$ cat src/rtl/plab5_mcore_mem_req_net_arb_pkg.sv
// Shared types and constants for the domain-aware memory request network arbiter.
// State encoding, domain tags and the one-hot grant helper.
package plab5_mcore_mem_req_net_arb_pkg;

  typedef enum logic [1:0] {
    ST_IDLE  = 2'd0,
    ST_FULL  = 2'd1,
    ST_SCRUB = 2'd2
  } state_t;

  localparam logic DOM_NORMAL = 1'b0;
  localparam logic DOM_SECURE = 1'b1;

  localparam int P_CTRL_NBITS = 76;
  localparam int P_DATA_NBITS = 32;

  function automatic logic [1:0] idx2gnt(input logic idx);
    return idx ? 2'b10 : 2'b01;
  endfunction

endpackage

$ cat src/rtl/plab5_mcore_mem_req_net_arb_if.sv
// Two split-message request ports, one shared network injection port, and the grant.
// slave: the arbiter; master: the requesters plus the network side.
interface plab5_mcore_mem_req_net_arb_if #(
  parameter int p_ctrl_nbits = 76,
  parameter int p_data_nbits = 32
);
  logic                    in0_val;
  logic                    in0_rdy;
  logic                    in0_domain;
  logic [p_ctrl_nbits-1:0] in0_msg_control;
  logic [p_data_nbits-1:0] in0_msg_data;

  logic                    in1_val;
  logic                    in1_rdy;
  logic                    in1_domain;
  logic [p_ctrl_nbits-1:0] in1_msg_control;
  logic [p_data_nbits-1:0] in1_msg_data;

  logic                    out_val;
  logic                    out_rdy;
  logic                    out_domain;
  logic [p_ctrl_nbits-1:0] out_msg_control;
  logic [p_data_nbits-1:0] out_msg_data;

  logic [1:0]              grant;

  modport slave (
    input  in0_val, in0_domain, in0_msg_control, in0_msg_data,
    input  in1_val, in1_domain, in1_msg_control, in1_msg_data,
    input  out_rdy,
    output in0_rdy, in1_rdy,
    output out_val, out_domain, out_msg_control, out_msg_data,
    output grant
  );

  modport master (
    output in0_val, in0_domain, in0_msg_control, in0_msg_data,
    output in1_val, in1_domain, in1_msg_control, in1_msg_data,
    output out_rdy,
    input  in0_rdy, in1_rdy,
    input  out_val, out_domain, out_msg_control, out_msg_data,
    input  grant
  );

endinterface

$ cat src/rtl/plab5_mcore_rr_arb2.sv
// Two-requester round-robin arbiter; combinational grant, pointer flips when the
// priority holder is served (en). lock forces grant to lock_gnt.
module plab5_mcore_rr_arb2
  import plab5_mcore_mem_req_net_arb_pkg::*;
(
  input  logic       clk,
  input  logic       reset,
  input  logic [1:0] req,
  input  logic       en,
  input  logic       lock,
  input  logic [1:0] lock_gnt,
  output logic [1:0] gnt
);

  logic ptr_q, ptr_d;

  always_comb begin
    gnt = 2'b00;
    if (lock)
      gnt = lock_gnt;
    else if (req[ptr_q])
      gnt = idx2gnt(ptr_q);
    else if (req[!ptr_q])
      gnt = idx2gnt(!ptr_q);
  end

  // Only a win by the priority holder passes priority to the other side.
  always_comb begin
    ptr_d = ptr_q;
    if (en && gnt[ptr_q])
      ptr_d = !ptr_q;
  end

  always_ff @(posedge clk or posedge reset) begin
    if (reset) ptr_q <= 1'b0;
    else       ptr_q <= ptr_d;
  end

endmodule

$ cat src/rtl/plab5_mcore_mem_req_net_arb.sv
// Shares one request injection port between two requesters; winner registered, 1-cycle latency.
// in_rdy only in a capture cycle; a domain change zeroes the data path for p_scrub_cycles bubbles.
module plab5_mcore_mem_req_net_arb
  import plab5_mcore_mem_req_net_arb_pkg::*;
#(
  parameter int p_ctrl_nbits   = P_CTRL_NBITS,
  parameter int p_data_nbits   = P_DATA_NBITS,
  parameter int p_scrub_cycles = 1
)(
  input logic                         clk,
  input logic                         reset,
  plab5_mcore_mem_req_net_arb_if.slave bus
);

  localparam int CNT_W = $clog2(p_scrub_cycles + 1);

  state_t                  state_q, state_d;
  logic                    out_val_q, out_val_d;
  logic                    out_dom_q, out_dom_d;
  logic [p_ctrl_nbits-1:0] out_ctrl_q, out_ctrl_d;
  logic [p_data_nbits-1:0] out_data_q, out_data_d;
  logic                    last_dom_q, last_dom_d;
  logic                    pend_dom_q, pend_dom_d;
  logic                    lock_q, lock_d;
  logic                    lock_idx_q, lock_idx_d;
  logic [CNT_W-1:0]        cnt_q, cnt_d;

  logic [1:0] req, gnt, lock_gnt;
  logic       lock_act, win_vld, win_idx, win_dom;
  logic       cap_opp, capture, mismatch;

  assign req      = {bus.in1_val, bus.in0_val};
  assign lock_gnt = idx2gnt(lock_idx_q);
  // The lock holds through SCRUB and into IDLE until the locked requester is served or withdraws.
  assign lock_act = lock_q && ((state_q == ST_SCRUB) || req[lock_idx_q]);

  plab5_mcore_rr_arb2 u_arb (
    .clk      (clk),
    .reset    (reset),
    .req      (req),
    .en       (capture),
    .lock     (lock_act),
    .lock_gnt (lock_gnt),
    .gnt      (gnt)
  );

  assign win_vld  = |gnt;
  assign win_idx  = gnt[1];
  assign win_dom  = win_idx ? bus.in1_domain : bus.in0_domain;
  assign cap_opp  = (state_q == ST_IDLE) || ((state_q == ST_FULL) && bus.out_rdy);
  assign capture  = cap_opp && win_vld && (win_dom == last_dom_q);
  assign mismatch = cap_opp && win_vld && (win_dom != last_dom_q);

  assign bus.in0_rdy         = capture && gnt[0];
  assign bus.in1_rdy         = capture && gnt[1];
  assign bus.grant           = gnt;
  assign bus.out_val         = out_val_q;
  assign bus.out_domain      = out_dom_q;
  assign bus.out_msg_control = out_ctrl_q;
  assign bus.out_msg_data    = out_data_q;

  always_comb begin
    state_d    = state_q;
    out_val_d  = out_val_q;
    out_dom_d  = out_dom_q;
    out_ctrl_d = out_ctrl_q;
    out_data_d = out_data_q;
    last_dom_d = last_dom_q;
    pend_dom_d = pend_dom_q;
    lock_d     = lock_q;
    lock_idx_d = lock_idx_q;
    cnt_d      = cnt_q;

    case (state_q)
      ST_IDLE, ST_FULL: begin
        if (cap_opp) begin
          if (capture) begin
            state_d    = ST_FULL;
            out_val_d  = 1'b1;
            out_dom_d  = win_dom;
            out_ctrl_d = win_idx ? bus.in1_msg_control : bus.in0_msg_control;
            out_data_d = win_idx ? bus.in1_msg_data    : bus.in0_msg_data;
            lock_d     = 1'b0;
          end else if (mismatch) begin
            state_d    = ST_SCRUB;
            out_val_d  = 1'b0;
            out_ctrl_d = '0;
            out_data_d = '0;
            pend_dom_d = win_dom;
            lock_d     = 1'b1;
            lock_idx_d = win_idx;
            cnt_d      = CNT_W'(p_scrub_cycles - 1);
          end else begin
            state_d   = ST_IDLE;
            out_val_d = 1'b0;
            lock_d    = 1'b0;
          end
        end
      end
      ST_SCRUB: begin
        if (cnt_q == '0) begin
          state_d    = ST_IDLE;
          last_dom_d = pend_dom_q;
        end else begin
          cnt_d = cnt_q - CNT_W'(1);
        end
      end
      default: state_d = ST_IDLE;
    endcase
  end

  always_ff @(posedge clk or posedge reset) begin
    if (reset) begin
      state_q    <= ST_IDLE;
      out_val_q  <= 1'b0;
      out_dom_q  <= DOM_NORMAL;
      out_ctrl_q <= '0;
      out_data_q <= '0;
      last_dom_q <= DOM_NORMAL;
      pend_dom_q <= DOM_NORMAL;
      lock_q     <= 1'b0;
      lock_idx_q <= 1'b0;
      cnt_q      <= '0;
    end else begin
      state_q    <= state_d;
      out_val_q  <= out_val_d;
      out_dom_q  <= out_dom_d;
      out_ctrl_q <= out_ctrl_d;
      out_data_q <= out_data_d;
      last_dom_q <= last_dom_d;
      pend_dom_q <= pend_dom_d;
      lock_q     <= lock_d;
      lock_idx_q <= lock_idx_d;
      cnt_q      <= cnt_d;
    end
  end

endmodule

$ cat src/flat_wrapper.sv
// flat-port wrapper written by rule: the top's interface ports become plain ports
module plab5_mcore_mem_req_net_arb_flat import plab5_mcore_mem_req_net_arb_pkg::*;
#(
  parameter int p_ctrl_nbits   = P_CTRL_NBITS,
  parameter int p_data_nbits   = P_DATA_NBITS,
  parameter int p_scrub_cycles = 1
)
  (clk, reset, bus_in0_val, bus_in0_domain, bus_in0_msg_control, bus_in0_msg_data, bus_in1_val, bus_in1_domain, bus_in1_msg_control, bus_in1_msg_data, bus_out_rdy, bus_in0_rdy, bus_in1_rdy, bus_out_val, bus_out_domain, bus_out_msg_control, bus_out_msg_data, bus_grant);
  plab5_mcore_mem_req_net_arb_if #(.p_ctrl_nbits(p_ctrl_nbits), .p_data_nbits(p_data_nbits)) bus_i ();
  input logic clk;
  input logic reset;
  input wire logic [$bits(bus_i.in0_val)-1:0] bus_in0_val;
  input wire logic [$bits(bus_i.in0_domain)-1:0] bus_in0_domain;
  input wire logic [$bits(bus_i.in0_msg_control)-1:0] bus_in0_msg_control;
  input wire logic [$bits(bus_i.in0_msg_data)-1:0] bus_in0_msg_data;
  input wire logic [$bits(bus_i.in1_val)-1:0] bus_in1_val;
  input wire logic [$bits(bus_i.in1_domain)-1:0] bus_in1_domain;
  input wire logic [$bits(bus_i.in1_msg_control)-1:0] bus_in1_msg_control;
  input wire logic [$bits(bus_i.in1_msg_data)-1:0] bus_in1_msg_data;
  input wire logic [$bits(bus_i.out_rdy)-1:0] bus_out_rdy;
  output wire logic [$bits(bus_i.in0_rdy)-1:0] bus_in0_rdy;
  output wire logic [$bits(bus_i.in1_rdy)-1:0] bus_in1_rdy;
  output wire logic [$bits(bus_i.out_val)-1:0] bus_out_val;
  output wire logic [$bits(bus_i.out_domain)-1:0] bus_out_domain;
  output wire logic [$bits(bus_i.out_msg_control)-1:0] bus_out_msg_control;
  output wire logic [$bits(bus_i.out_msg_data)-1:0] bus_out_msg_data;
  output wire logic [$bits(bus_i.grant)-1:0] bus_grant;
  assign bus_i.in0_val = bus_in0_val;
  assign bus_i.in0_domain = bus_in0_domain;
  assign bus_i.in0_msg_control = bus_in0_msg_control;
  assign bus_i.in0_msg_data = bus_in0_msg_data;
  assign bus_i.in1_val = bus_in1_val;
  assign bus_i.in1_domain = bus_in1_domain;
  assign bus_i.in1_msg_control = bus_in1_msg_control;
  assign bus_i.in1_msg_data = bus_in1_msg_data;
  assign bus_i.out_rdy = bus_out_rdy;
  assign bus_in0_rdy = bus_i.in0_rdy;
  assign bus_in1_rdy = bus_i.in1_rdy;
  assign bus_out_val = bus_i.out_val;
  assign bus_out_domain = bus_i.out_domain;
  assign bus_out_msg_control = bus_i.out_msg_control;
  assign bus_out_msg_data = bus_i.out_msg_data;
  assign bus_grant = bus_i.grant;
  plab5_mcore_mem_req_net_arb #(.p_ctrl_nbits(p_ctrl_nbits), .p_data_nbits(p_data_nbits), .p_scrub_cycles(p_scrub_cycles)) u_core (.clk(clk), .reset(reset), .bus(bus_i));
endmodule
$ cat config.mk
export PLATFORM = asap7
export DESIGN_NAME = plab5_mcore_mem_req_net_arb_flat
export DESIGN_NICKNAME = d
export VERILOG_FILES = /design/src/rtl/plab5_mcore_mem_req_net_arb_pkg.sv /design/src/rtl/plab5_mcore_mem_req_net_arb_if.sv /design/src/rtl/plab5_mcore_rr_arb2.sv /design/src/rtl/plab5_mcore_mem_req_net_arb.sv /design/src/flat_wrapper.sv
export SDC_FILE = /design/constraint.sdc
export NUM_CORES = 1
export LEC_CHECK = 0
export BUFFER_PORTS_ARGS = -buffer_cell BUFx2_ASAP7_75t_R
export CORE_ASPECT_RATIO = 0.6
export CORE_MARGIN = 1
export CORE_UTILIZATION = 25
export CORNER = TC
export CTS_CLUSTER_SIZE = 20
export DETAILED_ROUTE_END_ITERATION = 10
export HOLD_SLACK_MARGIN = 2.0
export REMOVE_ABC_BUFFERS = 1
export SLEW_MARGIN = 40
export SYNTH_ARGS = -nofsm -noshare
export SYNTH_HDL_FRONTEND = slang
export SYNTH_SLANG_ARGS = --single-unit
$ cat constraint.sdc
# times in ps, capacitances in fF
create_clock -name clk -period 857 [get_ports clk]
set_clock_uncertainty 20 [all_clocks]
set_input_delay 171.4 -clock clk [delete_from_list [all_inputs] [get_ports clk]]
set_output_delay 171.4 -clock clk [all_outputs]
set_load 10 [all_outputs]
Word level (Yosys, flattened, before mapping)
Index checks and enable logic that the tools add are counted.
Widths: inputs -> output; s select.
{"block": "word_totals", "ram_bits": 0, "in_bits": 223, "n_memories": 0, "latchBits": 0, "output_inout_bits": 114, "rom_bits": 0, "register_bits": 118, "wordCells": 82}
{"block": "classes", "n_bitwise": 2, "div": 0, "order_cmp": 3, "addsub": 1, "mul": 0, "shifts": 0, "n_eq_ne": 8, "n_reduce_logical": 23, "mux": 34}
{"cell": "$mux 76", "n": 3}
{"cell": "$mux 32", "n": 3}
{"cell": "$mux 2", "n": 10}
{"cell": "$mux 1", "n": 16}
{"cell": "$logic_and 1x1->1", "n": 8}
{"cell": "$reduce_and 4->1", "n": 2}
{"cell": "$lt 1x2->1 const B", "n": 3}
{"cell": "$reduce_and 2->1", "n": 3}
{"cell": "$reduce_and 3->1", "n": 2}
{"cell": "$ne 2x1->1 const B", "n": 2}
{"cell": "$ne 2x2->1 const B", "n": 2}
{"cell": "$pmux 2 s2", "n": 1}
{"cell": "$reduce_bool 2->1", "n": 2}
{"cell": "$reduce_or 2->1", "n": 2}
{"cell": "$eq 2x1->1 const B", "n": 1}
{"cell": "$eq 2x2->1 const B", "n": 1}
{"cell": "$logic_not 2->1", "n": 1}
{"cell": "$logic_or 1x1->1", "n": 2}
{"cell": "$not 1->1", "n": 2}
{"cell": "$pmux 1 s2", "n": 1}
{"cell": "$eq 1x1->1", "n": 1}
{"cell": "$logic_not 1->1", "n": 1}
{"cell": "$ne 1x1->1", "n": 1}
{"cell": "$sub 1x1->1 const B", "n": 1}

Longest topological paths before layout
Gate-level depths: netlist of the first run.
{"block": "depth", "ltp_word": 13, "depth_mapped": 10, "ltp_nobuf": 7}

Hierarchy
A second synthesis of the first run with hierarchy kept.
{"block": "unflattened", "cells_unflattened": 776, "hier_area_um2": 102.337}
{"module": "plab5_mcore_mem_req_net_arb", "n_inst": 1, "area_per_inst_um2": 100.442, "cells_per_inst": 760, "seq_area_each_um2": 43.973}
{"module": "plab5_mcore_rr_arb2", "n_inst": 1, "area_per_inst_um2": 1.895, "cells_per_inst": 16, "seq_area_each_um2": 0.379}

Worst setup path after synthesis of the first run
OpenSTA, ideal clock, no wires.
{"block": "synth_path", "kind": "input to output", "start": "input bus_in0_val", "end": "output bus_in0_rdy", "arrival_ps": 405.1, "required_ps": 665.6, "path_buffers": 3, "slack_ps": 260.5, "stages": 10, "cell_sequence": "BUFx6f NAND2x2 AOI21x1 OR4x1 INVx2 OA21x2 OA21x2 BUFx6f BUFx6f AND2x2"}
{"block": "synth_between", "elab_chain_cells": 9, "elab_cells_between_ends": 17, "cone_classes": "eq/ne (1); mux (10); reduce/logical (6)"}
{"element": "start: declaration", "line_no": "flat_wrapper.sv:12", "rtl": "input wire logic [$bits(bus_i.in0_val)-1:0] bus_in0_val;"}
{"element": "$mux 1 (on tied branches) (2 in a row)", "line_no": "plab5_mcore_rr_arb2.sv:23, plab5_mcore_mem_req_net_arb.sv:35"}
{"element": "$mux 2 / $logic_or 1x1->1 (equally long branches)", "line_no": "plab5_mcore_rr_arb2.sv:23, plab5_mcore_mem_req_net_arb.sv:35"}
{"element": "$mux 2 / $logic_and 1x1->1 (equally long branches)", "line_no": "plab5_mcore_rr_arb2.sv:21, plab5_mcore_mem_req_net_arb.sv:35"}
{"element": "$mux 2 (*)", "line_no": "plab5_mcore_rr_arb2.sv:19", "rtl": "if (lock)"}
{"element": "$mux 1 / $reduce_or 2->1 (equally long branches)", "line_no": "plab5_mcore_mem_req_net_arb.sv:49, plab5_mcore_mem_req_net_arb.sv:47"}
{"element": "$eq 1x1->1 / $logic_and 1x1->1 (equally long branches)", "line_no": "plab5_mcore_mem_req_net_arb.sv:51", "rtl": "assign capture = cap_opp && win_vld && (win_dom == last_dom_q);"}
{"element": "$logic_and 1x1->1", "line_no": "plab5_mcore_mem_req_net_arb.sv:51"}
{"element": "$logic_and 1x1->1 (*)", "line_no": "plab5_mcore_mem_req_net_arb.sv:54", "rtl": "assign bus.in0_rdy = capture && gnt[0];"}
{"element": "end: declaration", "line_no": "flat_wrapper.sv:21", "rtl": "output wire logic [$bits(bus_i.in0_rdy)-1:0] bus_in0_rdy;"}
Mark *: on every way between the ends. The rest lies on a longest branch, timed or not. The select of a mux whose other input is x is not followed.

Worst setup path in the final report of the first run
{"block": "layout_path", "start": "input bus_in1_val", "end": "output bus_in0_rdy"}
{"block": "layout_between", "elab_chain_cells": 9, "elab_cells_between_ends": 17, "cone_classes": "eq/ne (1); mux (10); reduce/logical (6)"}
{"element": "start: declaration", "line_no": "flat_wrapper.sv:16", "rtl": "input wire logic [$bits(bus_i.in1_val)-1:0] bus_in1_val;"}
{"element": "$mux 1 (on tied branches) (2 in a row)", "line_no": "plab5_mcore_rr_arb2.sv:23, plab5_mcore_mem_req_net_arb.sv:35"}
{"element": "$mux 2 / $logic_or 1x1->1 (equally long branches)", "line_no": "plab5_mcore_rr_arb2.sv:23, plab5_mcore_mem_req_net_arb.sv:35"}
{"element": "$mux 2 / $logic_and 1x1->1 (equally long branches)", "line_no": "plab5_mcore_rr_arb2.sv:21, plab5_mcore_mem_req_net_arb.sv:35"}
{"element": "$mux 2 (*)", "line_no": "plab5_mcore_rr_arb2.sv:19"}
{"element": "$mux 1 / $reduce_or 2->1 (equally long branches)", "line_no": "plab5_mcore_mem_req_net_arb.sv:49, plab5_mcore_mem_req_net_arb.sv:47"}
{"element": "$eq 1x1->1 / $logic_and 1x1->1 (equally long branches)", "line_no": "plab5_mcore_mem_req_net_arb.sv:51"}
{"element": "$logic_and 1x1->1", "line_no": "plab5_mcore_mem_req_net_arb.sv:51"}
{"element": "$logic_and 1x1->1 (*)", "line_no": "plab5_mcore_mem_req_net_arb.sv:54"}
Marked as above.

==> results.ini, run 1 <==
[pwr]
pwr_density_cell_mw_per_mm2=10050
p_leak_nw=100.4
power_mw=1.322
peakVddDrop_v=0.002635

[critical_path]
endpoint_kind=primary output
crit_top_cell=OA21x2
path_max_fanout=53
critPathSlowestCell=OR4x1
start_kind=primary input
path_cells=BUFx2, INVx1, OA21x2, OR4x1, INVx3, OA21x2, OA21x2, AND2x2, BUFx2
crit_required_ps=666
r2r_cells=9
worstSetupPathType=in2out
slowest_delay_ps=45
cp_data_arrival_time_ps=456

[layout]
fillers=1733
drive_gt1_share_pct=54.83
fin_nets=1317
seqCellArea_um2=44.35
fin_cells=1217
final_util_pct=35.43
multiInputGateArea_um2=39.44
diodes=0
syn_to_final_growth_pct=39.84

[synthesis]
yosysTopAreaCellShare_pct=47.16
synth_area_um2=94.06
ys_top_cells_by_count=AO21x1, INVx1, DFFASRHQNx1, AND2x2, AO22x2
synth_ff_type=DFFASRHQNx1
synthTopCellsByArea=DFFASRHQNx1, AO22x2, AO21x1
async_reset_ff_share_pct=100.0
synth_area_leader_cell=DFFASRHQNx1
synth_seq_area_share_pct=47.16
yosysUniqueCellTypes=27
ys_warn_count=1
ys_ff_latch=117
avgSynthCellArea_um2=0.1414
syn_inst=665

[drt]
firstDrtPassIters=4
vias=7984
vias_per_cell=6.560
wl_per_cell_um=2.226
routed_wl_um=2709
ant_nets=0
dr.first_iter.drc_count=178
drc_errors=0

[timing]
max-slew-margin-rel_pct=46.76
finalSetupViolCount=0
rsz0062_at_grt=false
setup_tns_ps=0
fin_crit_ps=647.2
tightestPinTransition_ps=170.4
min_period_over_period_pct=75.52
finalHoldViolCount=0
fin_ws_ps=209.8
fmax_mhz=1545
slew_viol_final=0

[grt]
grt_remaining_overflow=0
grt_usage_pct=7.021
grt_pass1_vias=7398
grt_max_degree=115
grt_first_pass_wirelength_um=4009

[clocking]
ctsResizeCount=0
cts_setup_buffers=0
cts_tree=built
cts_htree_levels=4
ctsHoldBuffers=0
cts_root_buf=BUFx8
clockBufferDepth=2
cts_buffers=17
insertion_delay_ps=79
cts_sinks=117
clk_pin_slew_worst_paths_ps=12

[outcome]
outcome=finished clean

[floorplan]
fp-row-count=55
die_w_um=27.04
die_h_um=17.02
core_area_um2=371.3
ios=337
fp.dieArea_um2=460.3
initial_utilization_pct=25.33

[worst_hold_path]
min_path_cells=1
hp-class=reg2reg

[placement]
dp.cells=1181
post-place-ws_ps=194.8
routabilityCongestion=0.5646
hpwl_um=1968
port-buffer-count=336

[run]
drv_cap=0

## critical path: cells and delay by family
kind,cells,cell delay (ps)
AOI/OAI and AO/OA,3,90
buffers and inverters,4,120
and+or+nand+nor,2,65
## registers in the layout, indices dropped and copies added, names as in the netlist
signal / count
u_core.bus.out_domain: 1
u_core.bus.out_msg_control: 76
u_core.bus.out_msg_data: 32
u_core.bus.out_val: 1
u_core.last_dom_q: 1
u_core.lock_idx_q: 1
u_core.lock_q: 1
u_core.pend_dom_q: 1
u_core.state_q: 2
u_core.u_arb.ptr_q: 1
## logic make-up after synthesis
family	Yosys count	synth area share (%)
buf+inv	173	10.87
other cells	1	0.04650
flops	117	47.16
compound gates	244	29.70
simple gates	130	12.23
## final timing paths
check / start / to / slack, ps
max: bus_in1_val / bus_in0_rdy / 210
min: u_core.bus.out_val / u_core.bus.out_val / 37
max reg2reg: u_core.lock_q / u_core.bus.out_msg_control[0] / 386
min reg2reg: u_core.bus.out_val / u_core.bus.out_val / 37
max in group asynchronous: reset / u_core.bus.out_msg_control[3] / 575
min in group asynchronous: reset / u_core.bus.out_msg_data[6] / 98
## metrics by stage
stage / cell area, um2 / hold WS, ps
after floorplan: 94.29 / 35.23
after global placement: 122.7 / 36.79
after detailed placement: 122.7 / 38.48
after CTS: 129.9 / 38.10
after global routing: 131.5 / 41.04
final: 131.5 / 37.42
## cells in the final DEF (no fill, tap or decap), types with 4 or more instances in the layout
cell type / netlist / routed
AND2x2: 113 / 113
AO21x1: 119 / 119
AO22x1: 9 / 9
AO22x2: 99 / 99
BUFx16f: 0 / 17
BUFx2: 24 / 336
BUFx6f: 12 / 4
DFFASRHQNx1: 117 / 117
INVx1: 119 / 118
INVx3: 0 / 4
INVx6: 0 / 4
NOR2x1: 4 / 4
OA21x2: 9 / 9
OR3x1: 4 / 4
TIEHIx1: 1 / 117
## where the power goes
| group | switching (mW) | internal (mW) | total, mW |
|---|---|---|---|
| Sequential | 0.0273 | 0.257 | 0.284 |
| Clock | 0.0881 | 0.157 | 0.245 |
| Combinational | 0.513 | 0.279 | 0.792 |
## layer usage
layer / track usage, % / vias to the layer above / wire length (um)
M1: - / 2947 / -
M2: 17.14 / 4242 / 1135
M3: 10.89 / 609 / 1030
M4: 4.800 / 184 / 407
M5: 2.212 / 2 / 135
M6: 0 / 0 / 0
M7: 0 / - / 0
## final cells by class
cell class                      instances  area share (%)
Tap cell                              110           2.439
Clock inverter                         11          0.8314
Clock buffer                           21           4.634
Sequential cell                       117           33.72
Inverter                              122           4.124
Tie cell                              117           3.891
Multi-Input combinational cell        374           29.99
Timing Repair Buffer                  345           20.37
Note: power is estimated with default switching activity, not from simulation.
==> inputs of run 2 (changes only) <==
==> constraint.sdc (replaced) <==
# times in ps, capacitances in fF
create_clock -name clk -period 620 [get_ports clk]
set_clock_uncertainty 20 [all_clocks]
set_input_delay 124 -clock clk [delete_from_list [all_inputs] [get_ports clk]]
set_output_delay 124 -clock clk [all_outputs]
set_load 10 [all_outputs]
==> run 2 against run 1 <==
Against the previous run: global-route usage about the same; core utilization about the same; routed wire length down 0.63%; cell area about the same; combinational power up 38%; clock power up 38%; register-to-register slack worse by 190 ps; die area unchanged; setup slack worse by 130 ps; count of clock-buffer cells in the layout up 2; critical endpoint is now bus_in1_rdy; largest cell class unchanged; largest power group unchanged.
==> results.ini, run 2 (synthesis results as in run 1) <==
[grt]
grt_pass1_vias=7348  ; was 7398
grt_max_degree=115  ; unchanged
grt_usage_pct=7.013  ; was 7.021%
grt_first_pass_wirelength_um=3992  ; was 4009 um
grt_remaining_overflow=0  ; unchanged

[floorplan]
initial_utilization_pct=25.33  ; unchanged
fp-row-count=55  ; unchanged
ios=337  ; unchanged
fp.dieArea_um2=460.3  ; unchanged
core_area_um2=371.3  ; unchanged
die_h_um=17.02  ; unchanged
die_w_um=27.04  ; unchanged

[worst_hold_path]
hp-class=reg2reg  ; unchanged
min_to=u_core.bus.out_val  ; unchanged
min_path_cells=1  ; unchanged
hold_start=u_core.bus.out_val  ; unchanged

[pwr]
pwr_density_cell_mw_per_mm2=13860  ; was 10050 mW/mm2
p_leak_nw=100.6  ; was 100.4 nW
peakVddDrop_v=0.003719  ; was 0.002635 V

[layout]
final_common_cell=BUFx2  ; unchanged
drive_gt1_share_pct=54.95  ; was 54.83%
layout_common_cells=BUFx2, AO21x1, INVx1, DFFASRHQNx1, TIEHIx1  ; unchanged
fillers=1769  ; was 1733
syn_to_final_growth_pct=39.96  ; was 39.84%
largest_reg_flops=76  ; unchanged
fin_nets=1320  ; was 1317
design_area_um2=131.6  ; was 131.5 um2
diodes=0  ; unchanged
fin_cells=1220  ; was 1217

[critical_path]
cp_num_buf_inv=4  ; unchanged
worstSetupPathType=reg2out  ; was in2out
cp_data_arrival_time_ps=401  ; was 456 ps
r2r_cells=9  ; unchanged
path_cells=INVx1, AND4x1, OR4x1, INVx3, BUFx6f, OA211x2, BUFx2  ; was BUFx2, INVx1, OA21x2, OR4x1, INVx3, OA21x2, OA21x2, AND2x2, BUFx2
endpoint_kind=primary output  ; unchanged
r2r_end=u_core.bus.out_msg_control[11]  ; was u_core.bus.out_msg_control[0]
path_max_fanout=78  ; was 53
critPathSlowestCell=DFFASRHQNx1  ; was OR4x1
critPathTopFamily=buffers and inverters  ; unchanged
slowest_delay_ps=75  ; was 45 ps
reg2reg_slack_ps=192  ; was 386 ps
reg2reg_from=u_core.state_q[1]  ; was u_core.lock_q
crit_required_ps=476  ; was 666 ps
start_kind=register  ; was primary input

[clocking]
cts_htree_levels=4  ; unchanged
ctsResizeCount=0  ; unchanged
cts_sinks=117  ; unchanged
insertion_delay_ps=81  ; was 79 ps
clockBufferDepth=2  ; unchanged
cts_setup_buffers=0  ; unchanged
cts_buffers=17  ; unchanged
clk_pin_slew_worst_paths_ps=12  ; about the same
cts_tree=built  ; unchanged
ctsHoldBuffers=0  ; unchanged
cts_root_buf=BUFx8  ; unchanged

[timing]
setup_tns_ps=0  ; unchanged
tightestPinTransition_ps=147.2  ; was 170.4 ps
hold-worst-slack_ps=37.11  ; was 37.42 ps
max-slew-margin-rel_pct=53.99  ; was 46.76%
finalHoldViolCount=0  ; unchanged
fin_crit_ps=545.2
min_period_over_period_pct=87.93
fmax_mhz=1834
finalSetupViolCount=0  ; unchanged
rsz0062_at_grt=false  ; unchanged
slew_viol_final=0  ; unchanged

[drt]
ant_nets=0  ; unchanged
firstDrtPassIters=4  ; unchanged
drc_errors=0  ; unchanged
wl_per_cell_um=2.207  ; was 2.226 um
routed_wl_um=2692  ; was 2709 um
dr.first_iter.drc_count=199  ; was 178
vias_per_cell=6.443  ; was 6.560
vias=7861  ; was 7984

[placement]
dpl-instance-area_um2=123.7  ; was 122.7 um2
routabilityCongestion=0.5655  ; was 0.5646
port-buffer-count=336  ; unchanged
dp.cells=1186  ; was 1181
hpwl_um=2012  ; was 1968 um

[outcome]
outcome=finished clean  ; unchanged

[run]
drv_cap=0  ; unchanged

==> run 2: cell types whose count changed in the layout (fill, tap and decap cells not counted) <==
cell     delta
BUFx3       +2
INVx3       +2
BUFx4       +1
BUFx16f     +2
INVx5       -1
BUFx24      -2
INVx6       -3
BUFx8       +3
BUFx6f      -1
==> run 2: cell type report <==
type / count / area [um2] / share of cell area, %
clock buffers: 23 / 6.415 / 4.873
clock inverters: 9 / 0.7873 / 0.5981
inverters: 122 / 5.424 / 4.120
multi-input cells: 374 / 39.44 / 29.96
flip-flops and latches: 117 / 44.35 / 33.69
well taps: 110 / 3.208 / 2.437
tie cells: 117 / 5.118 / 3.887
repair buffers: 348 / 26.90 / 20.43
==> run 2: how the worst max path moves through the flow <==
stage	start	end	slack, ps	cells past startpoint
floorplan	bus_in1_val	bus_in0_rdy	-513	7
global placement	bus_in1_val	bus_in0_rdy	102	9
detailed placement	bus_in1_val	bus_in0_rdy	99	9
CTS	u_core.lock_q	bus_in1_rdy	70	7
global route	u_core.state_q[1]	bus_in1_rdy	56	7
finish	u_core.state_q[1]	bus_in1_rdy	75	7
==> run 2: worst reg2reg max path: stages (launching register included) <==
cell and delay (ps):
DFFASRHQNx1 73, INVx1 25, AND4x1 24, OR4x1 49, BUFx3 34, OA21x2 28
OA21x2 28, BUFx6f 24, BUFx24 35, AO22x2 78
==> run 2: per-layer routing <==
metal	global-route usage, %	routed length [um]	up-vias
M5	2.545	148	0
M4	5.009	410	183
M7	0	0	-
M6	0	0	0
M2	16.32	1093	4155
M1	-	-	2953
M3	11.13	1040	570
==> run 2: report_power, final <==
part | total (mW) | internal [mW] | switching, mW
registers | 0.392 | 0.355 | 0.0376
logic | 1.09 | 0.385 | 0.708
clock network | 0.339 | 0.224 | 0.115
total | 1.82 | 0.964 | 0.860
==> run 2: per-stage QoR <==
step           utilization [%]  total power [mW]  setup slack, ps
2_1_floorplan                -             1.260           -513.2
3_3_place_gp             33.14             1.468            101.5
3_5_place_dp             33.31             1.480            98.85
4_1_cts                  35.25             1.826            69.59
5_1_grt                  35.46             1.885            56.00
6_report                 35.46             1.824            74.85
==> inputs of run 3 (changes only) <==
--- a/config.mk
+++ b/config.mk
@@ -5,6 +5,7 @@
 export SDC_FILE = /design/constraint.sdc
 export NUM_CORES = 1
 export LEC_CHECK = 0
+export ABC_AREA = 1
 export BUFFER_PORTS_ARGS = -buffer_cell BUFx2_ASAP7_75t_R
 export CORE_ASPECT_RATIO = 0.6
 export CORE_MARGIN = 1
==> run 3 against run 2 <==
Against the previous run: routed wire length increased by 7.1%; power decreased by 5.9%; global-route usage is 0.12 points higher; largest power group unchanged; flip-flop and latch count is the same; critical endpoint is now bus_in0_rdy; clock power about the same; sequential share of layout area is 2.0 points lower.
==> results.ini, run 3 <==
[clocking]
ctsHoldBuffers=0  ; unchanged
cts_tree=built  ; unchanged
cts_root_buf=BUFx8  ; unchanged
ctsResizeCount=0  ; unchanged
clk_pin_slew_worst_paths_ps=12  ; about the same
cts_setup_buffers=0  ; unchanged
insertion_delay_ps=81  ; about the same
cts_htree_levels=4  ; unchanged
cts_buffers=17  ; unchanged
cts_sinks=117  ; unchanged
clockBufferDepth=2  ; unchanged

[layout]
largest_reg_flops=76  ; unchanged
final_common_cell=BUFx2  ; unchanged
drive_gt1_share_pct=35.53  ; was 54.95%
fin_nets=1334  ; was 1320
fin_cells=1266  ; was 1220
diodes=0  ; unchanged
syn_to_final_growth_pct=39.99  ; was 39.96%
design_area_um2=139.9  ; was 131.6 um2
layout_common_cells=BUFx2, INVx1, OAI21x1, DFFASRHQNx1, TIEHIx1  ; was BUFx2, AO21x1, INVx1, DFFASRHQNx1, TIEHIx1

[drt]
wl_per_cell_um=2.277  ; was 2.207 um
drc_errors=0  ; unchanged
ant_nets=0  ; unchanged
firstDrtPassIters=4  ; unchanged
routed_wl_um=2883  ; was 2692 um
vias=8540  ; was 7861
dr.first_iter.drc_count=182  ; was 199
vias_per_cell=6.746  ; was 6.443

[critical_path]
path_cells=INVx1, NAND2x2, INVx1, OAI21x1, AND2x4, AO21x1, AOI21x1, AND2x2, BUFx2  ; was INVx1, AND4x1, OR4x1, INVx3, BUFx6f, OA211x2, BUFx2
worstSetupPathType=reg2out  ; unchanged
r2r_end=u_core.bus.out_msg_control[6]  ; was u_core.bus.out_msg_control[11]
critPathSlowestCell=DFFASRHQNx1  ; unchanged
endpoint_kind=primary output  ; unchanged
path_max_fanout=6  ; was 78
start_kind=register  ; unchanged
cp_data_arrival_time_ps=417  ; was 401 ps
reg2reg_from=u_core.state_q[1]  ; unchanged
slowest_delay_ps=71  ; was 75 ps
crit_required_ps=476  ; about the same
r2r_cells=12  ; was 9
crit_top_cell=INVx1
reg2reg_slack_ps=119  ; was 192 ps

[worst_hold_path]
hold_start=u_core.bus.out_msg_control[1]  ; was u_core.bus.out_val
hp-class=reg2reg  ; unchanged
min_path_cells=1  ; unchanged
min_to=u_core.bus.out_msg_control[1]  ; was u_core.bus.out_val

[synthesis]
yosysMostFrequentCell=INVx1
synth_area_um2=99.95  ; was 94.06 um2
synth_area_leader_cell=DFFASRHQNx1  ; unchanged
ys_ff_latch=117  ; unchanged
avgSynthCellArea_um2=0.1474  ; was 0.1414 um2
synth_ff_type=DFFASRHQNx1  ; unchanged
syn_inst=678  ; was 665
ys_warn_count=1  ; unchanged
ys_top_cells_by_count=INVx1, DFFASRHQNx1, OAI21x1, AO21x1, OAI22x1  ; was AO21x1, INVx1, DFFASRHQNx1, AND2x2, AO22x2
yosysTopAreaCellShare_pct=44.38  ; was 47.16%
async_reset_ff_share_pct=100.0  ; unchanged
synth_seq_area_share_pct=44.38  ; was 47.16%
synthTopCellsByArea=DFFASRHQNx1, OAI22x1, OAI21x1  ; was DFFASRHQNx1, AO22x2, AO21x1
yosysUniqueCellTypes=24  ; was 27

[grt]
grt_usage_pct=7.138  ; was 7.013%
grt_remaining_overflow=0  ; unchanged
grt_max_degree=66  ; was 115
grt_pass1_vias=7983  ; was 7348
grt_first_pass_wirelength_um=4363  ; was 3992 um

[pwr]
p_leak_nw=103.2  ; was 100.6 nW
combinationalPowerShare_pct=58.5  ; was 59.9%
pwr-share-clk_pct=19.9  ; was 18.6%
peakVddDrop_v=0.004871  ; was 0.003719 V
p_sw_share_pct=49.77  ; was 47.17%
seqPwrFrac_pct=21.6  ; was 21.5%
switching_power_uw=854.0  ; was 860.3 uW
p_int_uw=861.7  ; was 963.6 uW
pwr_density_cell_mw_per_mm2=12260  ; was 13860 mW/mm2

[timing]
finalHoldViolCount=0  ; unchanged
min_period_over_period_pct=90.44  ; was 87.93%
fin_ws_ps=59.25  ; was 74.85 ps
slew_viol_final=0  ; unchanged
fmax_mhz=1783  ; was 1834 MHz
tightestPinTransition_ps=168.5  ; was 147.2 ps
max-slew-margin-rel_pct=47.34  ; was 53.99%
finalSetupViolCount=0  ; unchanged
fin_crit_ps=560.8  ; was 545.2 ps
rsz0062_at_grt=false  ; unchanged

[placement]
hpwl_um=2206  ; was 2012 um
dpl-instance-area_um2=130.8  ; was 123.7 um2
dp.cells=1230  ; was 1186
post-place-ws_ps=90.48  ; was 98.85 ps
port-buffer-count=336  ; unchanged
routabilityCongestion=0.5426  ; was 0.5655

[floorplan]
die_w_um=27.81  ; was 27.04 um
ios=337  ; unchanged
fp-row-count=57  ; was 55
initial_utilization_pct=25.21  ; was 25.33%
die_h_um=17.49  ; was 17.02 um
fp.dieArea_um2=486.3  ; was 460.3 um2
core_area_um2=396.4  ; was 371.3 um2

[run]
drv_cap=0  ; unchanged

[outcome]
outcome=finished clean  ; unchanged

[run 3: cell count changes after synthesis, sizes merged, moves of 4 or more]
cell and delta:
OAI21 +116, NAND3 +5, AO22 -108, OA21 -9
BUF +9, NAND2 +8, AND2 -110, OAI22 +105
AO21 -4, AOI21 +6
[run 3: how the worst max path moves through the flow]
stage | slack, ps | cells after the start | to | start
2_1_floorplan | -748 | 8 | bus_in1_rdy | bus_in0_val
3_3_place_gp | 95 | 9 | bus_in0_rdy | bus_in0_val
3_5_place_dp | 90 | 9 | bus_in0_rdy | bus_in0_val
4_1_cts | 52 | 9 | bus_in0_rdy | u_core.state_q[1]
5_1_grt | 43 | 10 | bus_in0_rdy | u_core.state_q[1]
6_report | 59 | 9 | bus_in0_rdy | u_core.state_q[1]
[run 3: cell type report]
| class | instances | area (um2) |
|---|---|---|
| Timing Repair Buffer | 358 | 29.98 |
| Tie cell | 117 | 5.118 |
| Fill cell | 1905 | 256.5 |
| Inverter | 124 | 5.540 |
| Tap cell | 143 | 4.170 |
| Clock buffer | 26 | 6.794 |
| Clock inverter | 5 | 0.4082 |
| Multi-Input combinational cell | 376 | 43.55 |
| Sequential cell | 117 | 44.35 |
[run 3: per-layer routing]
layer,wire [um],track usage [%]
M7,0,0
M6,0,0
M5,176,2.714
M4,437,4.846
M3,1080,10.90
M2,1189,17.32
[run 3: kinds of logic after synthesis]
logic type	share of synthesized area, %
compound gates	40.15
buf+inv	12.01
flops	44.38
other cells	0.04376
simple gates	3.428
[run 3: power groups by stage]
stage               clock network [mW]  logic [mW]  registers (mW)
floorplan                            0       0.832           0.366
global placement                     0       0.948           0.372
detailed placement                   0       0.978           0.372
CTS                              0.347       0.979           0.370
global route                     0.356        1.04           0.375
finish                           0.341        1.00           0.370
[run 3: per-stage QoR]
step / hold slack (ps) / util, % / power, mW / TNS, ps
final: 36.70 / 35.29 / 1.716 / 0
after global routing: 37.77 / 35.29 / 1.775 / 0
after CTS: 35.40 / 34.80 / 1.696 / 0
after detailed placement: 37.18 / 32.98 / 1.350 / 0
after global placement: 36.92 / 32.44 / 1.320 / 0
after floorplan: 35.73 / - / 1.199 / -54266
[run 3: critical path, delay by kind of cell, from the launching register on]
family,cells,cell delay (ps)
buffers and inverters,3,77
AND/OR/NAND/NOR,3,77
AO/OA/AOI/OAI,3,108
flip-flops,1,71
